This design was run with modified .lib files in place of the original ASAP7 PDK's. Gate delays, capacitances and power were changed (see the excerpt below), so these are not the results of the original ASAP7. The PDK's .lef, .gds and wire RC files are unchanged.

<file path="src/rtl/aidc_lite_pkg.sv">
// Shared AIDC-Lite block geometry, lane state encoding and header field layout.
// Pure declarations: no latency and no flow control.
package aidc_lite_pkg;

    localparam int BLK_BYTES      = 128;
    localparam int BEAT_BYTES     = 8;
    localparam int LANE_BUF_DEPTH = 8;

    localparam int BASE_LSB = 32;
    localparam int MASK_LSB = 0;

    typedef enum logic [1:0] {
        IDLE    = 2'd0,
        COLLECT = 2'd1,
        HDR     = 2'd2,
        DONE    = 2'd3
    } lane_state_e;

endpackage

</file>
<file path="src/rtl/aidc_lite_bdi_word_cls.sv">
// Classifies one 32-bit word against the block base as zero-fit, base-fit or neither.
// Purely combinational with no flow control; a word that fits neither way yields a zero delta.
module aidc_lite_bdi_word_cls (
    input  logic [31:0] word_i,
    input  logic [31:0] base_i,
    output logic        zero_fit_o,
    output logic        base_fit_o,
    output logic [7:0]  delta_o
);

    logic [31:0] diff;

    always_comb begin
        diff       = word_i - base_i;
        zero_fit_o = (&word_i[31:7]) | ~(|word_i[31:7]);
        base_fit_o = (&diff[31:7]) | ~(|diff[31:7]);
        if (zero_fit_o) begin
            delta_o = word_i[7:0];
        end else if (base_fit_o) begin
            delta_o = diff[7:0];
        end else begin
            delta_o = 8'd0;
        end
    end

endmodule

</file>
<file path="src/rtl/aidc_lite_comp_bdi.sv">
// BDI lane: 128B block -> {base, mask} header plus signed 8-bit deltas; eop -> done_o in 3 cycles.
// No backpressure: every valid beat is consumed, and lane-buffer writes are fire-and-forget.
module aidc_lite_comp_bdi
    import aidc_lite_pkg::*;
#(
    parameter int BEATS   = 16,
    parameter int DELTA_W = 8
) (
    input  logic        clk,
    input  logic        rst,
    input  logic        valid_i,
    input  logic        sop_i,
    input  logic        eop_i,
    input  logic [63:0] data_i,
    output logic        valid_o,
    output logic [2:0]  addr_o,
    output logic [63:0] data_o,
    output logic        done_o,
    output logic        fail_o
);

    localparam int CNT_W  = $clog2(BEATS) + 1;
    localparam int MASK_W = 2 * BEATS;
    localparam int ADDR_W = $clog2(LANE_BUF_DEPTH);

    if (DELTA_W != 8) begin : g_bad_delta_w
        $error("aidc_lite_comp_bdi: DELTA_W must be 8");
    end
    if (BEATS != 4 && BEATS != 8 && BEATS != 16) begin : g_bad_beats
        $error("aidc_lite_comp_bdi: BEATS must be 4, 8 or 16");
    end
    if (BEATS * BEAT_BYTES > BLK_BYTES) begin : g_bad_blk
        $error("aidc_lite_comp_bdi: block larger than BLK_BYTES");
    end

    lane_state_e        state_q;
    logic [CNT_W-1:0]   cnt_q;
    logic [31:0]        base_q;
    logic [MASK_W-1:0]  mask_q;
    logic               fail_q;
    logic [63:0]        asm_q;
    logic               valid_q;
    logic [ADDR_W-1:0]  addr_q;
    logic [63:0]        data_q;
    logic               done_q;
    logic               fail_out_q;

    logic               beat_acc;
    logic               in_range;
    logic               grp_wr;
    logic [CNT_W-1:0]   k;
    logic [CNT_W-1:0]   cnt_d;
    logic [31:0]        base_d;
    logic [MASK_W-1:0]  mask_d;
    logic               fail_d;
    logic [63:0]        asm_d;
    logic [ADDR_W-1:0]  grp_addr;
    logic [63:0]        hdr;

    logic               zf0, bf0, zf1, bf1;
    logic [7:0]         dl0, dl1;

    // The sop beat classifies against its own word 0, before base_q is loaded.
    assign base_d = sop_i ? data_i[31:0] : base_q;

    aidc_lite_bdi_word_cls u_cls_lo (
        .word_i     (data_i[31:0]),
        .base_i     (base_d),
        .zero_fit_o (zf0),
        .base_fit_o (bf0),
        .delta_o    (dl0)
    );

    aidc_lite_bdi_word_cls u_cls_hi (
        .word_i     (data_i[63:32]),
        .base_i     (base_d),
        .zero_fit_o (zf1),
        .base_fit_o (bf1),
        .delta_o    (dl1)
    );

    always_comb begin
        beat_acc = valid_i && (sop_i || state_q == COLLECT) && (state_q != HDR);
        k        = sop_i ? '0 : cnt_q;
        in_range = (k < CNT_W'(BEATS));
        mask_d   = sop_i ? '0 : mask_q;
        fail_d   = sop_i ? 1'b0 : fail_q;
        asm_d    = asm_q;
        cnt_d    = k;
        grp_wr   = 1'b0;
        grp_addr = ADDR_W'(k >> 2) + ADDR_W'(1);

        if (in_range) begin
            if (k[1:0] == 2'd0) begin
                asm_d = '0;
            end
            asm_d[16*k[1:0] +: 16] = {dl1, dl0};
            mask_d[2*k +: 2]       = {zf1, zf0};
            fail_d = fail_d | (!zf0 && !bf0) | (!zf1 && !bf1);
            cnt_d  = k + CNT_W'(1);
            grp_wr = (k[1:0] == 2'd3) || eop_i;
        end else begin
            // Beats past the block length are dropped; count saturates at BEATS.
            fail_d = 1'b1;
        end

        if (eop_i && (k != CNT_W'(BEATS - 1))) begin
            fail_d = 1'b1;
        end

        hdr = '0;
        hdr[BASE_LSB +: 32]     = base_q;
        hdr[MASK_LSB +: MASK_W] = mask_q;
    end

    always_ff @(posedge clk) begin
        if (rst) begin
            state_q    <= IDLE;
            cnt_q      <= '0;
            base_q     <= '0;
            mask_q     <= '0;
            fail_q     <= 1'b0;
            asm_q      <= '0;
            valid_q    <= 1'b0;
            addr_q     <= '0;
            data_q     <= '0;
            done_q     <= 1'b0;
            fail_out_q <= 1'b0;
        end else begin
            valid_q <= 1'b0;
            if (beat_acc) begin
                base_q     <= base_d;
                mask_q     <= mask_d;
                fail_q     <= fail_d;
                asm_q      <= asm_d;
                cnt_q      <= cnt_d;
                done_q     <= 1'b0;
                fail_out_q <= 1'b0;
                if (grp_wr) begin
                    valid_q <= 1'b1;
                    addr_q  <= grp_addr;
                    data_q  <= asm_d;
                end
                state_q <= eop_i ? HDR : COLLECT;
            end else begin
                case (state_q)
                    HDR: begin
                        valid_q <= 1'b1;
                        addr_q  <= '0;
                        data_q  <= hdr;
                        state_q <= DONE;
                    end
                    DONE: begin
                        done_q     <= 1'b1;
                        fail_out_q <= fail_q;
                    end
                    default: ;
                endcase
            end
        end
    end

    assign valid_o = valid_q;
    assign addr_o  = addr_q;
    assign data_o  = data_q;
    assign done_o  = done_q;
    assign fail_o  = fail_out_q;

endmodule

</file>
<file path="config.mk">
export PLATFORM = asap7
export DESIGN_NAME = aidc_lite_comp_bdi
export DESIGN_NICKNAME = d
export VERILOG_FILES = /design/src/rtl/aidc_lite_pkg.sv /design/src/rtl/aidc_lite_bdi_word_cls.sv /design/src/rtl/aidc_lite_comp_bdi.sv
export SDC_FILE = /design/constraint.sdc
export NUM_CORES = 1
export LEC_CHECK = 0
export ABC_AREA = 1
export BUFFER_PORTS_ARGS = -buffer_cell BUFx2_ASAP7_75t_R
export CAP_MARGIN = 20
export CORE_ASPECT_RATIO = 0.7
export CORE_MARGIN = 1
export CORE_UTILIZATION = 57
export CORNER = TC
export CTS_CLUSTER_DIAMETER = 15
export DETAILED_ROUTE_END_ITERATION = 12
export PLACE_DENSITY = 0.8
export SETUP_SLACK_MARGIN = 50.0
export SLEW_MARGIN = 20
export SYNTH_ARGS = -nofsm -noshare
export SYNTH_HDL_FRONTEND = slang
export SYNTH_SLANG_ARGS = --single-unit
export TC_NLDM_LIB_FILES = /design/modified/asap7sc7p5t_AO_RVT_TT_nldm_211120.lib /design/modified/asap7sc7p5t_INVBUF_RVT_TT_nldm_220122.lib /design/modified/asap7sc7p5t_OA_RVT_TT_nldm_211120.lib /design/modified/asap7sc7p5t_SIMPLE_RVT_TT_nldm_211120.lib /design/modified/asap7sc7p5t_SEQ_RVT_TT_nldm_220123.lib
</file>
<file path="constraint.sdc">
# times in ps, capacitances in fF
create_clock -name clk -period 410 [get_ports clk]
set_input_delay 20.5 -clock clk [delete_from_list [all_inputs] [get_ports clk]]
set_output_delay 20.5 -clock clk [all_outputs]
set_load 1 [all_outputs]
</file>
<file path="asap7_excerpts/config.mk">
# Excerpt of asap7/config.mk
# The design's config.mk overrides what is set with ?=.
export DONT_USE_CELLS          = *x1p*_ASAP7* *xp*_ASAP7*
export DONT_USE_CELLS          += SDF* ICG*
export IO_PLACER_H             ?= M4
export IO_PLACER_V             ?= M5
export MIN_ROUTING_LAYER       ?= M2
export MIN_CLK_ROUTING_LAYER   ?= M4
export MAX_ROUTING_LAYER       ?= M7
</file>
<file path="asap7_excerpts/tech.lef">
# Excerpt of asap7/lef/asap7_tech_1x_201209.lef
LAYER M2
  TYPE ROUTING ;
  DIRECTION HORIZONTAL ;
  WIDTH 0.018 ;
  PITCH 0.045 0.036 ;
END M2
LAYER M3
  TYPE ROUTING ;
  DIRECTION VERTICAL ;
  PITCH 0.036 ;
  WIDTH 0.018 ;
END M3
LAYER M4
  TYPE ROUTING ;
  DIRECTION HORIZONTAL ;
  PITCH 0.048 ;
  WIDTH 0.024 ;
END M4
LAYER M5
  TYPE ROUTING ;
  DIRECTION VERTICAL ;
  PITCH 0.048 ;
  WIDTH 0.024 ;
END M5
LAYER M6
  TYPE ROUTING ;
  DIRECTION HORIZONTAL ;
  PITCH 0.064 ;
  WIDTH 0.032 ;
END M6
LAYER M7
  TYPE ROUTING ;
  DIRECTION VERTICAL ;
  PITCH 0.064 ;
  WIDTH 0.032 ;
  TYPE ROUTING ;
  DIRECTION VERTICAL ;
END M7
# Excerpt of asap7/lef/asap7sc7p5t_28_R_1x_220121a.lef
SITE asap7sc7p5t
  CLASS CORE ;
  SIZE 0.054 BY 0.270 ;
END asap7sc7p5t
</file>
<file path="asap7_excerpts/setRC.tcl">
# Excerpt of asap7/setRC.tcl
# kohm/um and fF/um, for estimates until the routed wires are extracted.
set_layer_rc -layer M2 -resistance 4.62311E-02 -capacitance 1.84542E-01
set_layer_rc -layer M3 -resistance 3.63251E-02 -capacitance 1.53955E-01
set_layer_rc -layer M4 -resistance 2.03083E-02 -capacitance 1.89434E-01
set_layer_rc -layer M5 -resistance 1.93005E-02 -capacitance 1.71593E-01
set_layer_rc -layer M6 -resistance 1.18619E-02 -capacitance 1.76146E-01
set_layer_rc -layer M7 -resistance 1.25311E-02 -capacitance 1.47030E-01
set_wire_rc -signal -resistance 3.23151E-02 -capacitance 1.73323E-01
set_wire_rc -clock -resistance 5.13971E-02 -capacitance 1.44549E-01
</file>
<file path="asap7_excerpts/modified/cells.lib">
/* modified .lib: these are not the original PDK's values */
/* An excerpt, not the whole library; the values are the modified ones that the flow read. It holds,
   for a selection of cell families, the type with the most total area after synthesis of the first
   run. Some cells of the worst setup path after layout of the first run are included. Delay tables
   are given for some arcs of that path, cut to the rows and columns near its slews and loads. Where
   several tables fit an arc's edges, the slowest sets its delay; tables that set no delay on this
   path are left out. The other tables are samples, cut to their first index points. All files have
   the units and conditions of the first. Everything else is left out. */
/* /design/modified/asap7sc7p5t_AO_RVT_TT_nldm_211120.lib (modified) */
library (asap7sc7p5t_AO_RVT_TT_nldm_211120) {
  delay_model : table_lookup;
  capacitive_load_unit (1,ff);
  leakage_power_unit : "1pW";
  time_unit : "1ps";
  voltage_unit : "1V";
  input_threshold_pct_fall : 50;
  input_threshold_pct_rise : 50;
  nom_voltage : 0.7;
  output_threshold_pct_fall : 50;
  output_threshold_pct_rise : 50;
  slew_lower_threshold_pct_fall : 10;
  slew_lower_threshold_pct_rise : 10;
  slew_upper_threshold_pct_fall : 90;
  slew_upper_threshold_pct_rise : 90;
  lu_table_template (delay_template_7x7_x1) {
    variable_1 : input_net_transition;
    variable_2 : total_output_net_capacitance;
  }
  cell (AO21x1_ASAP7_75t_R) {
    area : 0.08748;
    leakage_power () {
      value : 58.2398;
    }
    pin (Y) {
      direction : output;
      function : "(A1 * A2) + (B)";
      timing () {
        related_pin : "A1";
        timing_sense : positive_unate;
        timing_type : combinational;
        cell_rise (delay_template_7x7_x1) {
          index_1 ("5, 10");
          index_2 ("0.72, 1.44");
          values ( \
            "20.3625, 24.3591", \
            "21.7155, 25.7102" \
          );
        }
      }
    }
    pin (A1) {
      direction : input;
      capacitance : 0.67279;
    }
    pin (A2) {
      direction : input;
      capacitance : 0.689724;
    }
    pin (B) {
      direction : input;
      capacitance : 0.690592;
    }
  }
}
/* /design/modified/asap7sc7p5t_INVBUF_RVT_TT_nldm_220122.lib (modified) */
library (asap7sc7p5t_INVBUF_RVT_TT_nldm_211120) {
  lu_table_template (delay_template_7x7_x1) {
    variable_1 : input_net_transition;
    variable_2 : total_output_net_capacitance;
  }
  power_lut_template (power_template_7x7_x1) {
    variable_1 : input_transition_time;
    variable_2 : total_output_net_capacitance;
  }
  cell (BUFx2_ASAP7_75t_R) {
    area : 0.0729;
    leakage_power () {
      value : 100.955;
    }
    pin (Y) {
      direction : output;
      function : "A";
    }
    pin (A) {
      direction : input;
      capacitance : 0.438109;
    }
  }
  cell (BUFx3_ASAP7_75t_R) {
    area : 0.08748;
    pin (Y) {
      direction : output;
      function : "A";
      timing () {
        related_pin : "A";
        timing_sense : positive_unate;
        timing_type : combinational;
        cell_rise (delay_template_7x7_x1) {
          index_1 ("10, 20, 40, 80, 160");
          index_2 ("1.44, 2.88, 5.76");
          values ( \
            "14.884, 16.9677, 20.638", \
            "17.7474, 19.8104, 23.4561", \
            "22.2956, 24.42, 28.1267", \
            "28.4345, 30.6745, 34.4155", \
            "36.4921, 38.9959, 42.9469" \
          );
        }
      }
    }
    pin (A) {
      direction : input;
      capacitance : 0.516264;
    }
  }
  cell (INVx1_ASAP7_75t_R) {
    area : 0.04374;
    leakage_power () {
      value : 26.6026;
    }
    pin (Y) {
      direction : output;
      function : "!A";
      internal_power () {
        related_pin : "A";
        rise_power (power_template_7x7_x1) {
          index_1 ("5, 10");
          index_2 ("0.72, 1.44, 2.88");
          values ( \
            "0.108203, 0.111034, 0.112946", \
            "0.103451, 0.106122, 0.10694" \
          );
        }
      }
    }
    pin (A) {
      direction : input;
      capacitance : 0.681921;
    }
  }
  cell (INVx2_ASAP7_75t_R) {
    area : 0.05832;
    pin (Y) {
      direction : output;
      function : "!A";
      timing () {
        related_pin : "A";
        timing_sense : negative_unate;
        timing_type : combinational;
        cell_rise (delay_template_7x7_x1) {
          index_1 ("5, 10, 20");
          index_2 ("1.44, 2.88");
          values ( \
            "5.38958, 7.81423", \
            "6.87186, 9.28554", \
            "9.18868, 12.2999" \
          );
        }
      }
    }
    pin (A) {
      direction : input;
      capacitance : 1.31209;
    }
  }
}
/* /design/modified/asap7sc7p5t_OA_RVT_TT_nldm_211120.lib (modified) */
library (asap7sc7p5t_OA_RVT_TT_nldm_211120) {
  lu_table_template (delay_template_7x7_x1) {
    variable_1 : input_net_transition;
    variable_2 : total_output_net_capacitance;
  }
  cell (OAI21x1_ASAP7_75t_R) {
    area : 0.11664;
    leakage_power () {
      value : 77.0468;
    }
    pin (Y) {
      direction : output;
      function : "(!A1 * !A2) + (!B)";
      timing () {
        related_pin : "A1";
        timing_sense : negative_unate;
        timing_type : combinational;
        cell_rise (delay_template_7x7_x1) {
          index_1 ("5, 10");
          index_2 ("0.72, 1.44, 2.88");
          values ( \
            "9.29844, 11.8633, 16.9535", \
            "10.6637, 13.2543, 18.3767" \
          );
        }
      }
    }
    pin (A1) {
      direction : input;
      capacitance : 0.923292;
    }
    pin (A2) {
      direction : input;
      capacitance : 0.790573;
    }
    pin (B) {
      direction : input;
      capacitance : 1.03807;
    }
  }
}
/* /design/modified/asap7sc7p5t_SIMPLE_RVT_TT_nldm_211120.lib (modified) */
library (asap7sc7p5t_SIMPLE_RVT_TT_nldm_211120) {
  lu_table_template (delay_template_7x7_x1) {
    variable_1 : input_net_transition;
    variable_2 : total_output_net_capacitance;
  }
  power_lut_template (power_template_7x7_x1) {
    variable_1 : input_transition_time;
    variable_2 : total_output_net_capacitance;
  }
  cell (AND2x2_ASAP7_75t_R) {
    area : 0.08748;
    leakage_power () {
      value : 76.3909;
    }
    pin (Y) {
      direction : output;
      function : "(A * B)";
      timing () {
        related_pin : "A";
        timing_sense : positive_unate;
        timing_type : combinational;
        cell_rise (delay_template_7x7_x1) {
          index_1 ("5, 10");
          index_2 ("1.44, 2.88, 5.76");
          values ( \
            "17.6594, 20.9158, 26.5735", \
            "18.7602, 22.0068, 27.6863" \
          );
        }
      }
    }
    pin (A) {
      direction : input;
      capacitance : 0.381828;
    }
    pin (B) {
      direction : input;
      capacitance : 0.415794;
    }
  }
  cell (FAx1_ASAP7_75t_R) {
    area : 0.20412;
    leakage_power () {
      value : 144.289;
    }
    pin (CON) {
      direction : output;
      function : "(!A * !B) + (!A * !CI) + (!B * !CI)";
      timing () {
        related_pin : "CI";
        timing_sense : negative_unate;
        timing_type : combinational;
        when : "(!A * B)";
        cell_rise (delay_template_7x7_x1) {
          index_1 ("5, 10");
          index_2 ("0.72, 1.44");
          values ( \
            "22.7909, 29.9613", \
            "24.6889, 31.8294" \
          );
        }
      }
    }
    pin (SN) {
      direction : output;
      function : "(A * B * !CI) + (A * !B * CI) + (!A * B * CI) + (!A * !B * !CI)";
    }
    pin (A) {
      direction : input;
      capacitance : 2.06446;
    }
    pin (B) {
      direction : input;
      capacitance : 2.25628;
    }
    pin (CI) {
      direction : input;
      capacitance : 1.68874;
    }
  }
  cell (NAND2x1_ASAP7_75t_R) {
    area : 0.08748;
    leakage_power () {
      value : 55.6537;
    }
    pin (Y) {
      direction : output;
      function : "(!A) + (!B)";
      internal_power () {
        related_pin : "B";
        rise_power (power_template_7x7_x1) {
          index_1 ("5, 10, 20");
          index_2 ("0.72, 1.44");
          values ( \
            "0.143482, 0.14919", \
            "0.137838, 0.142309", \
            "0.132254, 0.135656" \
          );
        }
      }
    }
    pin (A) {
      direction : input;
      capacitance : 0.821852;
    }
    pin (B) {
      direction : input;
      capacitance : 0.821975;
    }
  }
  cell (NAND2x2_ASAP7_75t_R) {
    area : 0.1458;
    pin (Y) {
      direction : output;
      function : "(!A) + (!B)";
      timing () {
        related_pin : "A";
        timing_sense : negative_unate;
        timing_type : combinational;
        cell_rise (delay_template_7x7_x1) {
          index_1 ("10, 20");
          index_2 ("5.76, 11.52");
          values ( \
            "14.4141, 22.3379", \
            "16.9298, 24.8728" \
          );
        }
      }
    }
    pin (A) {
      direction : input;
      capacitance : 1.5953;
    }
    pin (B) {
      direction : input;
      capacitance : 1.6928;
    }
  }
  cell (NOR2x1_ASAP7_75t_R) {
    area : 0.08748;
    leakage_power () {
      value : 47.5964;
    }
    pin (Y) {
      direction : output;
      function : "(!A * !B)";
      timing () {
        related_pin : "B";
        timing_sense : negative_unate;
        timing_type : combinational;
        cell_rise (delay_template_7x7_x1) {
          index_1 ("5, 10");
          index_2 ("0.72, 1.44, 2.88, 5.76");
          values ( \
            "10.8503, 14.735, 22.2654, 37.0197", \
            "12.8218, 16.8028, 24.2516, 39.0823" \
          );
        }
      }
    }
    pin (A) {
      direction : input;
      capacitance : 0.791074;
    }
    pin (B) {
      direction : input;
      capacitance : 0.803572;
    }
  }
  cell (OR3x1_ASAP7_75t_R) {
    area : 0.08748;
    leakage_power () {
      value : 85.9443;
    }
    pin (Y) {
      direction : output;
      function : "(A) + (B) + (C)";
      timing () {
        related_pin : "A";
        timing_sense : positive_unate;
        timing_type : combinational;
        cell_rise (delay_template_7x7_x1) {
          index_1 ("5, 10");
          index_2 ("0.72, 1.44");
          values ( \
            "13.8369, 17.0196", \
            "15.5796, 18.7563" \
          );
        }
      }
    }
    pin (A) {
      direction : input;
      capacitance : 0.697981;
    }
    pin (B) {
      direction : input;
      capacitance : 0.652613;
    }
    pin (C) {
      direction : input;
      capacitance : 0.652951;
    }
  }
  cell (XOR2x2_ASAP7_75t_R) {
    area : 0.16038;
    leakage_power () {
      value : 217.758;
    }
    pin (Y) {
      direction : output;
      function : "(A * !B) + (!A * B)";
      timing () {
        related_pin : "A";
        timing_sense : positive_unate;
        timing_type : combinational;
        when : "!B";
        cell_rise (delay_template_7x7_x1) {
          index_1 ("5, 10, 20");
          index_2 ("1.44, 2.88, 5.76");
          values ( \
            "24.8611, 29.0774, 36.3035", \
            "26.163, 30.3765, 37.6025", \
            "28.5771, 32.7709, 39.9717" \
          );
        }
      }
    }
    pin (A) {
      direction : input;
      capacitance : 1.05896;
    }
    pin (B) {
      direction : input;
      capacitance : 1.11784;
    }
  }
}
/* /design/modified/asap7sc7p5t_SEQ_RVT_TT_nldm_220123.lib (modified) */
library (asap7sc7p5t_SEQ_RVT_TT_nldm_220123) {
  lu_table_template (delay_template_7x7) {
    variable_1 : input_net_transition;
    variable_2 : total_output_net_capacitance;
  }
  power_lut_template (passive_power_template_7x1) {
    variable_1 : input_transition_time;
  }
  cell (DFFHQNx1_ASAP7_75t_R) {
    area : 0.2916;
    leakage_power () {
      value : 188.384;
    }
    pin (QN) {
      direction : output;
      function : "IQN";
      timing () {
        related_pin : "CLK";
        timing_sense : non_unate;
        timing_type : rising_edge;
        cell_rise (delay_template_7x7) {
          index_1 ("5, 10, 20");
          index_2 ("1.44, 2.88");
          values ( \
            "55.3816, 63.8735", \
            "57.234, 65.7277", \
            "60.7219, 69.2147" \
          );
        }
      }
    }
    pin (CLK) {
      direction : input;
      capacitance : 0.417768;
      internal_power () {
        when : "(!D * !QN)";
        fall_power (passive_power_template_7x1) {
          index_1 ("5, 10, 20");
          values ( \
            "0.464808, 0.462028, 0.45725" \
          );
        }
      }
    }
    pin (D) {
      direction : input;
      capacitance : 0.491763;
    }
    ff (IQN,IQNN) {
      clocked_on : "CLK";
      next_state : "!D";
    }
  }
}
</file>
The following results are with the modified .lib, not the original.
The excerpt's cells in the synthesized netlist of the first run
{"cell": "NAND2x1", "n": 1071, "total_area_um2": 93.691}
{"cell": "DFFHQNx1", "n": 206, "total_area_um2": 60.070}
{"cell": "INVx1", "n": 821, "total_area_um2": 35.911}
{"cell": "OAI21x1", "n": 226, "total_area_um2": 26.361}
{"cell": "AO21x1", "n": 184, "total_area_um2": 16.096}
{"cell": "NAND2x2", "n": 81, "total_area_um2": 11.810}
{"cell": "OR3x1", "n": 85, "total_area_um2": 7.436}
{"cell": "NOR2x1", "n": 73, "total_area_um2": 6.386}
{"cell": "BUFx2", "n": 84, "total_area_um2": 6.124}
{"cell": "INVx2", "n": 61, "total_area_um2": 3.558}
{"cell": "AND2x2", "n": 28, "total_area_um2": 2.449}
{"cell": "XOR2x2", "n": 11, "total_area_um2": 1.764}
{"cell": "BUFx3", "n": 10, "total_area_um2": 0.875}
{"cell": "FAx1", "n": 2, "total_area_um2": 0.408}
{"cell": "types not in the excerpt (23)", "n": 364, "total_area_um2": 55.302}
{"cell": "all cells", "n": 3307, "total_area_um2": 328.240}

Worst setup path after layout of the first run, arc by arc
With extracted wires. A load is pins plus wire; the timer also models wire resistance, so a delay can differ from the table's value at that load.
{"block": "layout_launch", "path_type": "reg2reg", "launch_clock_arrival_ps": 68.7}
{"cell": "DFFHQNx1", "pins": "CLK -> QN", "edge_in_out": "rise -> rise", "wire_delay_in_ps": 0.0, "input_slew_ps": 12.3, "load_fF": 1.49, "cell_delay_ps": 58.3}
{"cell": "BUFx3", "pins": "A -> Y", "edge_in_out": "rise -> rise", "wire_delay_in_ps": 0.1, "input_slew_ps": 26.9, "load_fF": 2.58, "cell_delay_ps": 20.8}
{"cell": "NAND2x2", "pins": "A -> Y", "edge_in_out": "rise -> fall", "wire_delay_in_ps": 0.4, "input_slew_ps": 11.0, "load_fF": 1.75, "cell_delay_ps": 6.4}
{"cell": "NAND3x1", "pins": "A -> Y", "edge_in_out": "fall -> rise", "wire_delay_in_ps": 0.2, "input_slew_ps": 10.8, "load_fF": 2.08, "cell_delay_ps": 12.0}
{"cell": "INVx2", "pins": "A -> Y", "edge_in_out": "rise -> fall", "wire_delay_in_ps": 0.2, "input_slew_ps": 21.3, "load_fF": 1.75, "cell_delay_ps": 8.7}
{"cell": "FAx1", "pins": "CI -> CON", "edge_in_out": "fall -> rise", "wire_delay_in_ps": 0.1, "input_slew_ps": 9.4, "load_fF": 0.73, "cell_delay_ps": 24.5}
{"cell": "BUFx3", "pins": "A -> Y", "edge_in_out": "rise -> rise", "wire_delay_in_ps": 0.1, "input_slew_ps": 42.4, "load_fF": 3.63, "cell_delay_ps": 25.6}
{"cell": "NAND2x2", "pins": "A -> Y", "edge_in_out": "rise -> fall", "wire_delay_in_ps": 0.4, "input_slew_ps": 14.0, "load_fF": 2.05, "cell_delay_ps": 7.1}
{"cell": "NAND2x2", "pins": "B -> Y", "edge_in_out": "fall -> rise", "wire_delay_in_ps": 0.2, "input_slew_ps": 11.1, "load_fF": 1.97, "cell_delay_ps": 8.0}
{"cell": "NAND3x1", "pins": "A -> Y", "edge_in_out": "rise -> fall", "wire_delay_in_ps": 0.3, "input_slew_ps": 11.2, "load_fF": 0.88, "cell_delay_ps": 6.4}
{"cell": "NAND2x1", "pins": "B -> Y", "edge_in_out": "fall -> rise", "wire_delay_in_ps": 0.1, "input_slew_ps": 8.0, "load_fF": 2.61, "cell_delay_ps": 11.8}
{"cell": "NAND2x1", "pins": "B -> Y", "edge_in_out": "rise -> fall", "wire_delay_in_ps": 0.3, "input_slew_ps": 20.9, "load_fF": 1.83, "cell_delay_ps": 10.0}
{"cell": "(+7 left out)"}
{"cell": "NAND3x1", "pins": "C -> Y", "edge_in_out": "rise -> fall", "wire_delay_in_ps": 0.3, "input_slew_ps": 14.4, "load_fF": 0.88, "cell_delay_ps": 7.9}
{"cell": "NOR2x1", "pins": "B -> Y", "edge_in_out": "fall -> rise", "wire_delay_in_ps": 0.0, "input_slew_ps": 8.3, "load_fF": 1.73, "cell_delay_ps": 17.5}
{"cell": "NAND2x2", "pins": "A -> Y", "edge_in_out": "rise -> fall", "wire_delay_in_ps": 0.1, "input_slew_ps": 25.8, "load_fF": 2.44, "cell_delay_ps": 9.0}
{"cell": "NAND2x2", "pins": "B -> Y", "edge_in_out": "fall -> rise", "wire_delay_in_ps": 0.2, "input_slew_ps": 9.3, "load_fF": 13.78, "cell_delay_ps": 22.3}
{"cell": "NAND2x2", "pins": "A -> Y", "edge_in_out": "rise -> fall", "wire_delay_in_ps": 3.5, "input_slew_ps": 50.9, "load_fF": 2.02, "cell_delay_ps": 10.4}
{"cell": "NAND2x2", "pins": "A -> Y", "edge_in_out": "fall -> rise", "wire_delay_in_ps": 0.3, "input_slew_ps": 10.6, "load_fF": 6.73, "cell_delay_ps": 15.3}
{"cell": "NAND2x1", "pins": "B -> Y", "edge_in_out": "rise -> fall", "wire_delay_in_ps": 1.9, "input_slew_ps": 26.6, "load_fF": 2.30, "cell_delay_ps": 11.9}
{"cell": "NAND2x1", "pins": "B -> Y", "edge_in_out": "fall -> rise", "wire_delay_in_ps": 0.4, "input_slew_ps": 16.7, "load_fF": 0.87, "cell_delay_ps": 8.9}
{"cell": "NAND2x1", "pins": "B -> Y", "edge_in_out": "rise -> fall", "wire_delay_in_ps": 0.1, "input_slew_ps": 10.1, "load_fF": 1.77, "cell_delay_ps": 7.7}
{"cell": "NAND2x1", "pins": "B -> Y", "edge_in_out": "fall -> rise", "wire_delay_in_ps": 0.1, "input_slew_ps": 17.7, "load_fF": 1.27, "cell_delay_ps": 10.4}
{"cell": "NAND2x1", "pins": "B -> Y", "edge_in_out": "rise -> fall", "wire_delay_in_ps": 0.1, "input_slew_ps": 12.7, "load_fF": 1.34, "cell_delay_ps": 7.4}
{"cell": "INVx2", "pins": "A -> Y", "edge_in_out": "fall -> rise", "wire_delay_in_ps": 0.0, "input_slew_ps": 8.8, "load_fF": 0.55, "cell_delay_ps": 5.0}
{"block": "layout_capture", "arrival_ps": 482.2, "required_time_ps": 467.0, "setup_slack_ps": -15.1}

The following results are with the modified .lib, not the original.
==> qor.csv, run 1 <==
stage,metric,value,unit
status,run_status,"complete, but fails checks",
status,violations,setup timing,
critical_path,path_max_fanout,7,
route,wl_m3,3410,µm
route,drtIter0Drc,517,
timing,max_freq,2350,MHz
route,routedWlPerCell,2.08,µm
finish,final_util,65.5,%
logic_synthesis,netlist.area_leader.share,28.5,%
timing,drv_slew,0,
finish,final_cell_mix,"1,040 x NAND2x1, 794 x INVx1, 301 x BUFx3, 226 x OAI21x1, 212 x NAND3x1",
timing,finClkSkew,6.75,ps
route,m2_length,3170,µm
route,route.m4.wl,1290,µm
logic_synthesis,yosysTopAreaCell,NAND2x1,
timing,rsz0062_at_grt,yes,
die,start_util,57.4,%
timing,slew_headroom,55.8,%
critical_path,critPathSlowestCell,DFFHQNx1,
critical_path,cp_common_cell,NAND2x1,
cts,clock_path_buffers,3,
critical_path,worstPathRequired,467,ps
logic_synthesis,ys.flop_type,DFFHQNx1,
logic_synthesis,synthCells,3307,
finish,diodes,0,
logic_synthesis,syn_nets,3378,
logic_synthesis,async_flop_share,0,%
cts,cts_sinks,206,
route,vias_per_cell,6.79,
finish,drive_gt1_share,21.7,%
logic_synthesis,synth_xor_area_share,0.586,%
logic_synthesis,synth-simple-area-share,50.3,%
timing,worstMarginPinSlew,142,ps
logic_synthesis,ys_seq_elements,206,
logic_synthesis,synth-adder-area-share,0.124,%
cts,clk_pin_slew,13,ps
placement,gp_congestion,0.630,
placement,pre_cts_ws,-16.3,ps
finish,layout_commonest_cell,NAND2x1,
critical_path,arrival,482,ps
finish,nets,3771,
grt,grt_overflow,0,
logic_synthesis,synth_area_leaders,"NAND2x1 29%, DFFHQNx1 18%, INVx1 11%",
critical_path,path_buf_inv,5,
logic_synthesis,syn_area,328,µm²
timing,finalCritPeriodShare,104,%
placement,io_buffer_count,138,
die,rows,74,
logic_synthesis,synth_cell_types,37,
route,drt-total-wl,8100,µm
timing,finalSetupViolations,90,
timing,fin_ws,-15.1,ps
grt,grt_first_pass_wirelength,12200,µm
min_path,hp-class,primary input to flop,
route,num_vias,26472,
route,drc_errors,0,
grt,grtUsageTotal,14.3,%
finish,area_growth,14.2,%
logic_synthesis,ys_seq_area_share,18.3,%
logic_synthesis,synth_compound_area_share,15.3,%
cts,insertion_delay,72,ps
timing,final.min_clock_period,425,ps
route,first_pass_iters,4,
cts,htree_levels,1,
critical_path,critical_path_class,flop to flop,
route,ant_nets,0,
critical_path,end_kind,flop,
logic_synthesis,synth_comb_area_leader,simple AND/OR/NAND/NOR gates,
pwr,ir_worst_vdd,3.05,mV
logic_synthesis,avgSynthCellArea,0.0993,µm²
placement,dp_hpwl,6710,µm
pwr,totalPowerFinal,0.00177,W
timing,tns,-545,ps
die,io_pins,139,
timing,finalHoldViolCount,0,
die,dieArea,677,µm²
critical_path,worstSetupStartpointType,flop,
pwr,leakagePower,211,nW
pwr,power.density,4720,mW/mm²
cts,clock-root-buffer,BUFx8,
die,core_area,572,µm²
logic_synthesis,ys_warn_count,1,
die,die_h,22.1,µm
grt,grt_pass1_vias,23265,
finish,fin_area,375,µm²
critical_path,crit_family,simple AND/OR/NAND/NOR gates,
cts,cts_made_buffers,16,
placement,postPlaceCellArea,362,µm²
critical_path,crit_path_max_incr_delay,58,ps
flow_run,maxCapViolations,0,
die,die_x,30.7,µm
cts,cts_tree,done,
grt,grt_max_degree,62,
==> state kept, by name (all words and copies together) (netlist names) <==
signal / flops
asm_q: 64
data_o: 64
base_q: 32
mask_q: 32
cnt_q: 5
addr_o: 3
state_q: 2
done_o: 1
fail_o: 1
fail_q: 1
valid_o: 1
==> power breakdown <==
group | switching (W) | total, W | internal [W]
logic | 0.000537 | 0.000785 | 0.000248
registers | 0.0000229 | 0.000548 | 0.000525
clock network | 0.000220 | 0.000435 | 0.000215
total | 0.000780 | 0.00177 | 0.000988
==> per-layer routing <==
layer	share of wire [%]	GRT usage [%]
M2	39	38.0
M3	42	25.1
M4	16	4.50
M5	2.7	2.32
M6	0.049	0
M7	0	0
==> tightest hold or removal path, delay by kind of cell <==
family                 cells  cell delay, ps
AND/OR/NAND/NOR            2              23
buffers and inverters      1              19
AO/OA/AOI/OAI              2              24
==> kinds of logic after synthesis <==
group | count (synthesis)
and+or+nand+nor | 1626
DFF | 206
AOI/OAI and AO/OA | 466
buffers and inverters | 995
adders and majority gates | 2
xor gates and xnor gates | 12
==> timing repair <==
item | in CTS | in global routing
pin swaps | 54 | 48
setup endpoints to repair | 130 | 148
setup buffers | 11 | 21
resized for setup | 22 | 39
gates cloned | 0 | 0
endpoints found under the hold margin | 10 | 0
hold buffers | 10 | 0
==> final timing paths <==
kind	slack (ps)	to	startpoint	depth (start not counted)
hold reg to reg	53	asm_q[9]	asm_q[9]	1
setup / recovery	-15	data_o[44]	base_q[0]	30
hold / removal	5	asm_q[10]	data_i[34]	5
setup reg to reg	-15	data_o[44]	base_q[0]	30
==> cell usage after synthesis (3+ instances only) <==
cell and number:
AND3x1 4, AND2x2 28, INVx2 61, NAND3x1 215, AO21x1 184, OR3x1 85
BUFx3 10, OR5x1 8, BUFx2 84, AO221x1 3, OAI22x1 46, AND4x1 4
INVx1 821, NOR2x2 8, OR2x2 23, DFFHQNx1 206, NAND3x2 6, NAND2x1 1071
OAI21x1 226, OR4x1 18, XOR2x2 11, NOR2x1 73, NAND2x2 81, BUFx12f 12
==> metrics by stage <==
step	std cells	hold WS, ps
2_1_floorplan	3307	34.7
4_1_cts	3875	0.0482
3_3_place_gp	3826	52.1
5_1_grt	3896	2.58
6_report	3896	4.84
3_5_place_dp	3826	52.6
==> area by class of cell <==
type                       count  area (µm²)
multi-input combinational   2106         220
fill                        3039         197
sequential                   206        60.1
timing repair buffer         486        42.6
inverter                     884        40.1
clock buffer                  23        5.99
tap                          186        5.42
clock inverter                 5       0.481
No activity file was read; power rests on OpenSTA's default activity.
==> run 2, diff against run 1 <==
- CORE_MARGIN: 1 -> 2.5
The following results are with the modified .lib, not the original.
==> run 2 against run 1 <==
Net effect:
- design area down 0.69%
- the run still ends with setup timing unresolved
- largest power group unchanged
- highest routed layer unchanged
- register-to-register slack better by 4 ps
- largest cell class unchanged
- critical path type unchanged
- routed wire length up 3.3%
- final cell count down 0.44%
- via count up 0.34%
- clock skew down 0.070 ps
==> qor.csv, run 2 (synthesized netlist as in run 1, its figures left out) <==
stage,metric,value,unit,change
status,run_status,"complete, but fails checks",,unchanged
status,violations,setup timing,,unchanged
route,num_vias,26561,,"was 26,472"
route,first_pass_iters,5,,was 4
critical_path,critical_path_class,flop to flop,,unchanged
cts,cts_made_buffers,15,,was 16
pwr,totalPowerFinal,0.00174,W,was 0.00177 W
route,route.m4.wl,1390,µm,was 1290 µm
route,wl_m3,3470,µm,was 3410 µm
critical_path,crit_family,simple AND/OR/NAND/NOR gates,,unchanged
critical_path,worstSetupStartpointType,flop,,unchanged
timing,finalSetupViolations,84,,was 90
critical_path,critPathSlowestCell,DFFHQNx1,,unchanged
timing,tns,-358,ps,was -545 ps
route,drtIter0Drc,496,,was 517
placement,io_buffer_count,138,,unchanged
finish,layout_commonest_cell,NAND2x1,,unchanged
finish,seqCellArea,60.1,µm²,unchanged
timing,rsz0062_at_grt,yes,,unchanged
pwr,ir_worst_vdd,2.36,mV,was 3.05 mV
route,drt-total-wl,8360,µm,was 8100 µm
pwr,power_switching_share,44.5,%,was 44.1%
timing,final.min_clock_period,421,ps,was 425 ps
pwr,leakagePower,208,nW,was 211 nW
critical_path,cp.depth,27,,was 30
pwr,power.internal,0.000965,W,was 0.000988 W
placement,gp_congestion,0.651,,was 0.630
finish,diodes,0,,unchanged
die,die_x,33.7,µm,was 30.7 µm
placement,dp_hpwl,7010,µm,was 6710 µm
timing,max_freq,2380,MHz,was 2350 MHz
pwr,p_switching,0.000775,W,was 0.000780 W
route,routedWlPerCell,2.16,µm,was 2.08 µm
flow_run,maxCapViolations,0,,unchanged
route,drc_errors,0,,unchanged
route,routed.top_layer,M6,,unchanged
min_path,hold-path-cell-count,5,,unchanged
critical_path,cp_common_cell,NAND2x1,,unchanged
grt,grt_first_pass_wirelength,12500,µm,"was 12,200 µm"
finish,fin_area,372,µm²,was 375 µm²
timing,worstMarginPinSlew,147,ps,was 142 ps
critical_path,path_buf_inv,5,,unchanged
cts,insertion_delay,70,ps,was 72 ps
finish,area_growth,13.4,%,was 14.2%
grt,grtUsageTotal,11.5,%,was 14.3%
route,m2_length,3240,µm,was 3170 µm
cts,clock-root-buffer,BUFx8,,unchanged
finish,drive_gt1_share,20.9,%,was 21.7%
critical_path,path_max_fanout,7,,unchanged
cts,clock_path_buffers,3,,unchanged
die,core_area,564,µm²,was 572 µm²
pwr,power_frac_comb,45.2,%,was 44.4%
die,rows,73,,was 74
placement,postPlaceCellArea,362,µm²,about the same
pwr,pwr-share-clk,23.3,%,was 24.6%
critical_path,worstPathRequired,474,ps,was 467 ps
die,start_util,58.2,%,was 57.4%
cts,clk_pin_slew,13,ps,about the same
critical_path,end_kind,flop,,unchanged
die,dieArea,845,µm²,was 677 µm²
die,die_h,25.1,µm,was 22.1 µm
cts,cts_tree,done,,unchanged
timing,finClkSkew,6.68,ps,was 6.75 ps
finish,multi_input_area,219,µm²,was 220 µm²
timing,fin_ws,-10.6,ps,was -15.1 ps
pwr,pwr-share-seq,31.5,%,was 31.0%
finish,final_cell_mix,"1,053 x NAND2x1, 801 x INVx1, 290 x BUFx3, 226 x OAI21x1, 214 x NAND3x1",,"was 1,040 x NAND2x1, 794 x INVx1, 301 x BUFx3, 226 x OAI21x1, 212 x NAND3x1"
critical_path,crit_path_max_incr_delay,59,ps,was 58 ps
die,io_pins,139,,unchanged
cts,cts_sinks,206,,unchanged
finish,nets,3759,,"was 3,771"
timing,finalCritPeriodShare,103,%,was 104%
min_path,hp-class,primary input to flop,,unchanged
timing,slew_headroom,54.0,%,was 55.8%
finish,fillers,3008,,"was 3,039"
critical_path,rr_worst_depth,27,,was 30
timing,finalHoldViolCount,0,,unchanged
route,ant_nets,0,,unchanged
cts,htree_levels,1,,unchanged
pwr,power.density,4680,mW/mm²,was 4720 mW/mm²
grt,grt_pass1_vias,23149,,"was 23,265"
route,vias_per_cell,6.85,,was 6.79
grt,grt_overflow,0,,unchanged
timing,drv_slew,0,,unchanged
grt,grt_max_degree,58,,was 62
critical_path,arrival,485,ps,was 482 ps
-- run 2: cell type report --
cell class                 instances  area share [%]
timing repair buffer             475            11.2
sequential                       206            16.1
multi-input combinational       2106            58.9
clock inverter                     4           0.141
clock buffer                      21            1.45
tap                              183            1.43
inverter                         884            10.8
-- run 2: per-stage QoR --
step	hold WS, ps	utilization [%]	std cells	worst slack [ps]
after floorplan	34.7	-	3307	7.39
after global placement	52.3	64.2	3821	-8.14
after detailed placement	52.6	64.2	3821	-11.8
after CTS	0.127	65.6	3862	-5.58
after global routing	3.32	66.0	3879	-27.7
final	2.48	66.0	3879	-10.6
-- run 2: path summary, 6_finish.rpt --
path / endpoint / start / slack (ps)
max reg2reg: data_o[38] / base_q[0] / -11
max: data_o[38] / base_q[0] / -11
min reg2reg: asm_q[50] / asm_q[50] / 53
min: asm_q[10] / data_i[34] / 2
-- run 2: worst min-delay path: cells and delay by family --
family	cells	cell delay [ps]
AOI/OAI and AO/OA	2	20
buffers and inverters	1	19
and+or+nand+nor	2	22
-- run 2: repair_timing --
action / CTS / global route
setup endpoints to repair: 135 / 158
setup buffers: 5 / 17
pin swaps: 44 / 51
gates resized for setup: 25 / 15
hold buffers: 11 / 0
hold endpoints to repair: 15 / 0
-- run 2: power groups by stage --
stage | Combinational (W) | Clock [W] | Sequential (W)
after floorplan | 0.000596 | 0 | 0.000556
after global placement | 0.000760 | 0 | 0.000562
after detailed placement | 0.000767 | 0 | 0.000562
after CTS | 0.000776 | 0.000402 | 0.000549
after global routing | 0.000829 | 0.000421 | 0.000549
final | 0.000786 | 0.000406 | 0.000548
-- run 2: metal layers --
metal | GRT usage [%] | vias to the layer above
M7 | 0 | -
M6 | 0 | 0
M5 | 2.10 | 4
M4 | 3.80 | 167
M3 | 20.2 | 2049
M2 | 30.2 | 13758
M1 | - | 10583
==> run 3, diff against run 2 <==
- CELL_PAD_IN_SITES_DETAIL_PLACEMENT: not set -> 1
- CELL_PAD_IN_SITES_GLOBAL_PLACEMENT: not set -> 2
- CORE_UTILIZATION: 57 -> 35
- PLACE_DENSITY: 0.8 -> not set
- PLACE_DENSITY_LB_ADDON: not set -> 0.1
The following results are with the modified .lib, not the original.
==> run 3 against run 2 <==
Net effect:
- the run still ends with setup timing unresolved
- design area increased by 2.9%
- core utilization is 25 points lower
- clock power shrank 4%
- largest power group unchanged
==> qor.csv, run 3 (synthesized netlist as in run 1, its figures left out) <==
stage,metric,value,unit,change
status,run_status,"complete, but fails checks",,unchanged
status,violations,setup timing,,unchanged
cts,cts_tree,done,,unchanged
critical_path,critPathSlowestCell,DFFHQNx1,,unchanged
grt,grt_max_degree,60,,was 58
min_path,hold-path-cell-count,3,,was 5
placement,pre_cts_ws,-42.3,ps,was -11.8 ps
finish,layout_commonest_cell,NAND2x1,,unchanged
pwr,ir_worst_vdd,1.94,mV,was 2.36 mV
finish,fin_cells,4018,,"was 3,879"
die,rows,94,,was 73
pwr,power_frac_comb,46.7,%,was 45.2%
route,ant_nets,0,,unchanged
die,dieArea,0.00127,mm²,was 845 µm²
min_path,min_to,asm_q[10],,unchanged
finish,nets,3846,,"was 3,759"
route,drtIter0Drc,277,,was 496
placement,io_buffer_count,138,,unchanged
flow_run,maxCapViolations,0,,unchanged
die,core_area,928,µm²,was 564 µm²
grt,grtUsageTotal,9.62,%,was 11.5%
route,drc_errors,0,,unchanged
min_path,hp-class,primary input to flop,,unchanged
cts,cts_made_buffers,15,,unchanged
timing,finClkSkew,7.26,ps,was 6.68 ps
timing,finalSetupViolations,126,,was 84
finish,diodes,0,,unchanged
critical_path,arrival,510,ps,was 485 ps
timing,fin_ws,-34.2,ps,was -10.6 ps
timing,rsz0062_at_grt,yes,,unchanged
critical_path,rr_worst_depth,29,,was 27
pwr,power_switching_share,45.5,%,was 44.5%
route,routedWlPerCell,2.60,µm,was 2.16 µm
placement,dp_hpwl,8890,µm,was 7010 µm
cts,clk_pin_slew,16,ps,was 13 ps
critical_path,r2r-start,base_q[0],,unchanged
route,num_vias,26895,,"was 26,561"
critical_path,path_max_fanout,7,,unchanged
pwr,p_switching,0.000798,W,was 0.000775 W
critical_path,crit_path_max_incr_delay,59,ps,about the same
finish,area_growth,16.7,%,was 13.4%
critical_path,critical_path_class,flop to flop,,unchanged
critical_path,reg2reg_slack,-34,ps,was -11 ps
pwr,pwr-share-seq,31.1,%,was 31.5%
min_path,min_from,rst,,was data_i[34]
finish,fillers,6609,,"was 3,008"
critical_path,worstSetupStartpointType,flop,,unchanged
pwr,totalPowerFinal,0.00176,W,was 0.00174 W
grt,grt_overflow,0,,unchanged
critical_path,rr_endpoint,asm_q[60],,was data_o[38]
cts,clock_path_buffers,3,,unchanged
finish,final_util,41.3,%,was 66.0%
finish,seqCellArea,60.1,µm²,about the same
timing,drv_slew,0,,unchanged
grt,grt_first_pass_wirelength,15100,µm,"was 12,500 µm"
pwr,power.density,4580,mW/mm²,was 4680 mW/mm²
timing,finalCritPeriodShare,108,%,was 103%
die,die_h,30.6,µm,was 25.1 µm
timing,worstMarginPinSlew,166,ps,was 147 ps
critical_path,end_kind,flop,,unchanged
timing,final.min_clock_period,444,ps,was 421 ps
cts,clock-root-buffer,BUFx8,,unchanged
grt,grt_pass1_vias,25050,,"was 23,149"
critical_path,cp_common_cell,NAND2x2,,was NAND2x1
route,drt-total-wl,10500,µm,was 8360 µm
cts,htree_levels,1,,unchanged
finish,drive_gt1_share,23.4,%,was 20.9%
route,vias_per_cell,6.69,,was 6.85
cts,cts_sinks,206,,unchanged
timing,slew_headroom,48.1,%,was 54.0%
finish,final_cell_mix,"1,035 x NAND2x1, 796 x INVx1, 361 x BUFx3, 226 x OAI21x1, 213 x NAND3x1",,"was 1,053 x NAND2x1, 801 x INVx1, 290 x BUFx3, 226 x OAI21x1, 214 x NAND3x1"
timing,tns,-2321,ps,was -358 ps
placement,numPlacedInstances,3950,,"was 3,821"
critical_path,worstPathRequired,476,ps,was 474 ps
finish,multi_input_area,220,µm²,was 219 µm²
route,first_pass_iters,4,,was 5
pwr,power.internal,0.000958,W,was 0.000965 W
pwr,pwr-share-clk,22.2,%,was 23.3%
placement,gp_congestion,0.592,,was 0.651
die,io_pins,139,,unchanged
die,die_x,41.6,µm,was 33.7 µm
pwr,leakagePower,221,nW,was 208 nW
die,start_util,35.4,%,was 58.2%
cts,insertion_delay,73,ps,was 70 ps
timing,finalHoldViolCount,0,,unchanged
timing,max_freq,2250,MHz,was 2380 MHz
-- run 3: cell types whose count changed in the layout (fill, tap and decap cells not counted), sizes merged --
cell | previous run | this run
BUF | 496 | 582
-- run 3: per-layer routing --
layer | GRT usage, % | wire length, µm
M5 | 1.76 | 318
M2 | 26.7 | 5120
M6 | 0 | 0
M3 | 16.7 | 4310
M7 | 0 | 0
M4 | 1.80 | 712
-- run 3: critical path, delay by kind of cell, from the launching register on --
kind	cells	cell delay (ps)
compound gates	1	13
fa+ha+maj	1	34
buf+inv	9	125
flops	1	59
simple gates	18	196
-- run 3: final cells by class --
cell class / instances / share of cell area [%]
Multi-Input combinational cell: 2106 / 57.5
Tap cell: 236 / 1.80
Timing Repair Buffer: 562 / 13.1
Clock buffer: 20 / 1.27
Inverter: 884 / 10.5
Sequential cell: 206 / 15.7
Clock inverter: 4 / 0.137
-- run 3: timing repair --
| action | CTS | global route |
|---|---|---|
| gates resized for setup | 45 | 32 |
| hold endpoints to repair | 14 | 0 |
| setup endpoints to repair | 152 | 151 |
| hold buffers | 11 | 0 |
| pin swaps | 50 | 54 |
| setup buffers | 17 | 16 |
-- run 3: power by group through the flow --
stage	clock network [W]	logic (W)	registers [W]
final	0.000390	0.000820	0.000546
after global routing	0.000416	0.000873	0.000547
after CTS	0.000396	0.000822	0.000547
after detailed placement	0	0.000811	0.000560
after global placement	0	0.000802	0.000560
after floorplan	0	0.000596	0.000556
-- run 3: how the worst max path moves through the flow --
stage	startpoint	to	slack, ps
6_report	base_q[0]	asm_q[60]	-34
3_3_place_gp	sop_i	data_o[3]	-38
4_1_cts	base_q[0]	asm_q[57]	-24
5_1_grt	base_q[0]	data_o[46]	-48
2_1_floorplan	sop_i	asm_q[31]	7
3_5_place_dp	sop_i	data_o[36]	-42
-- run 3: stage by stage --
step	hold WS [ps]	cell area [µm²]
2_1_floorplan	34.7	329
6_report	3.41	383
4_1_cts	0.0611	380
5_1_grt	2.02	383
3_3_place_gp	52.2	370
3_5_place_dp	53.0	370
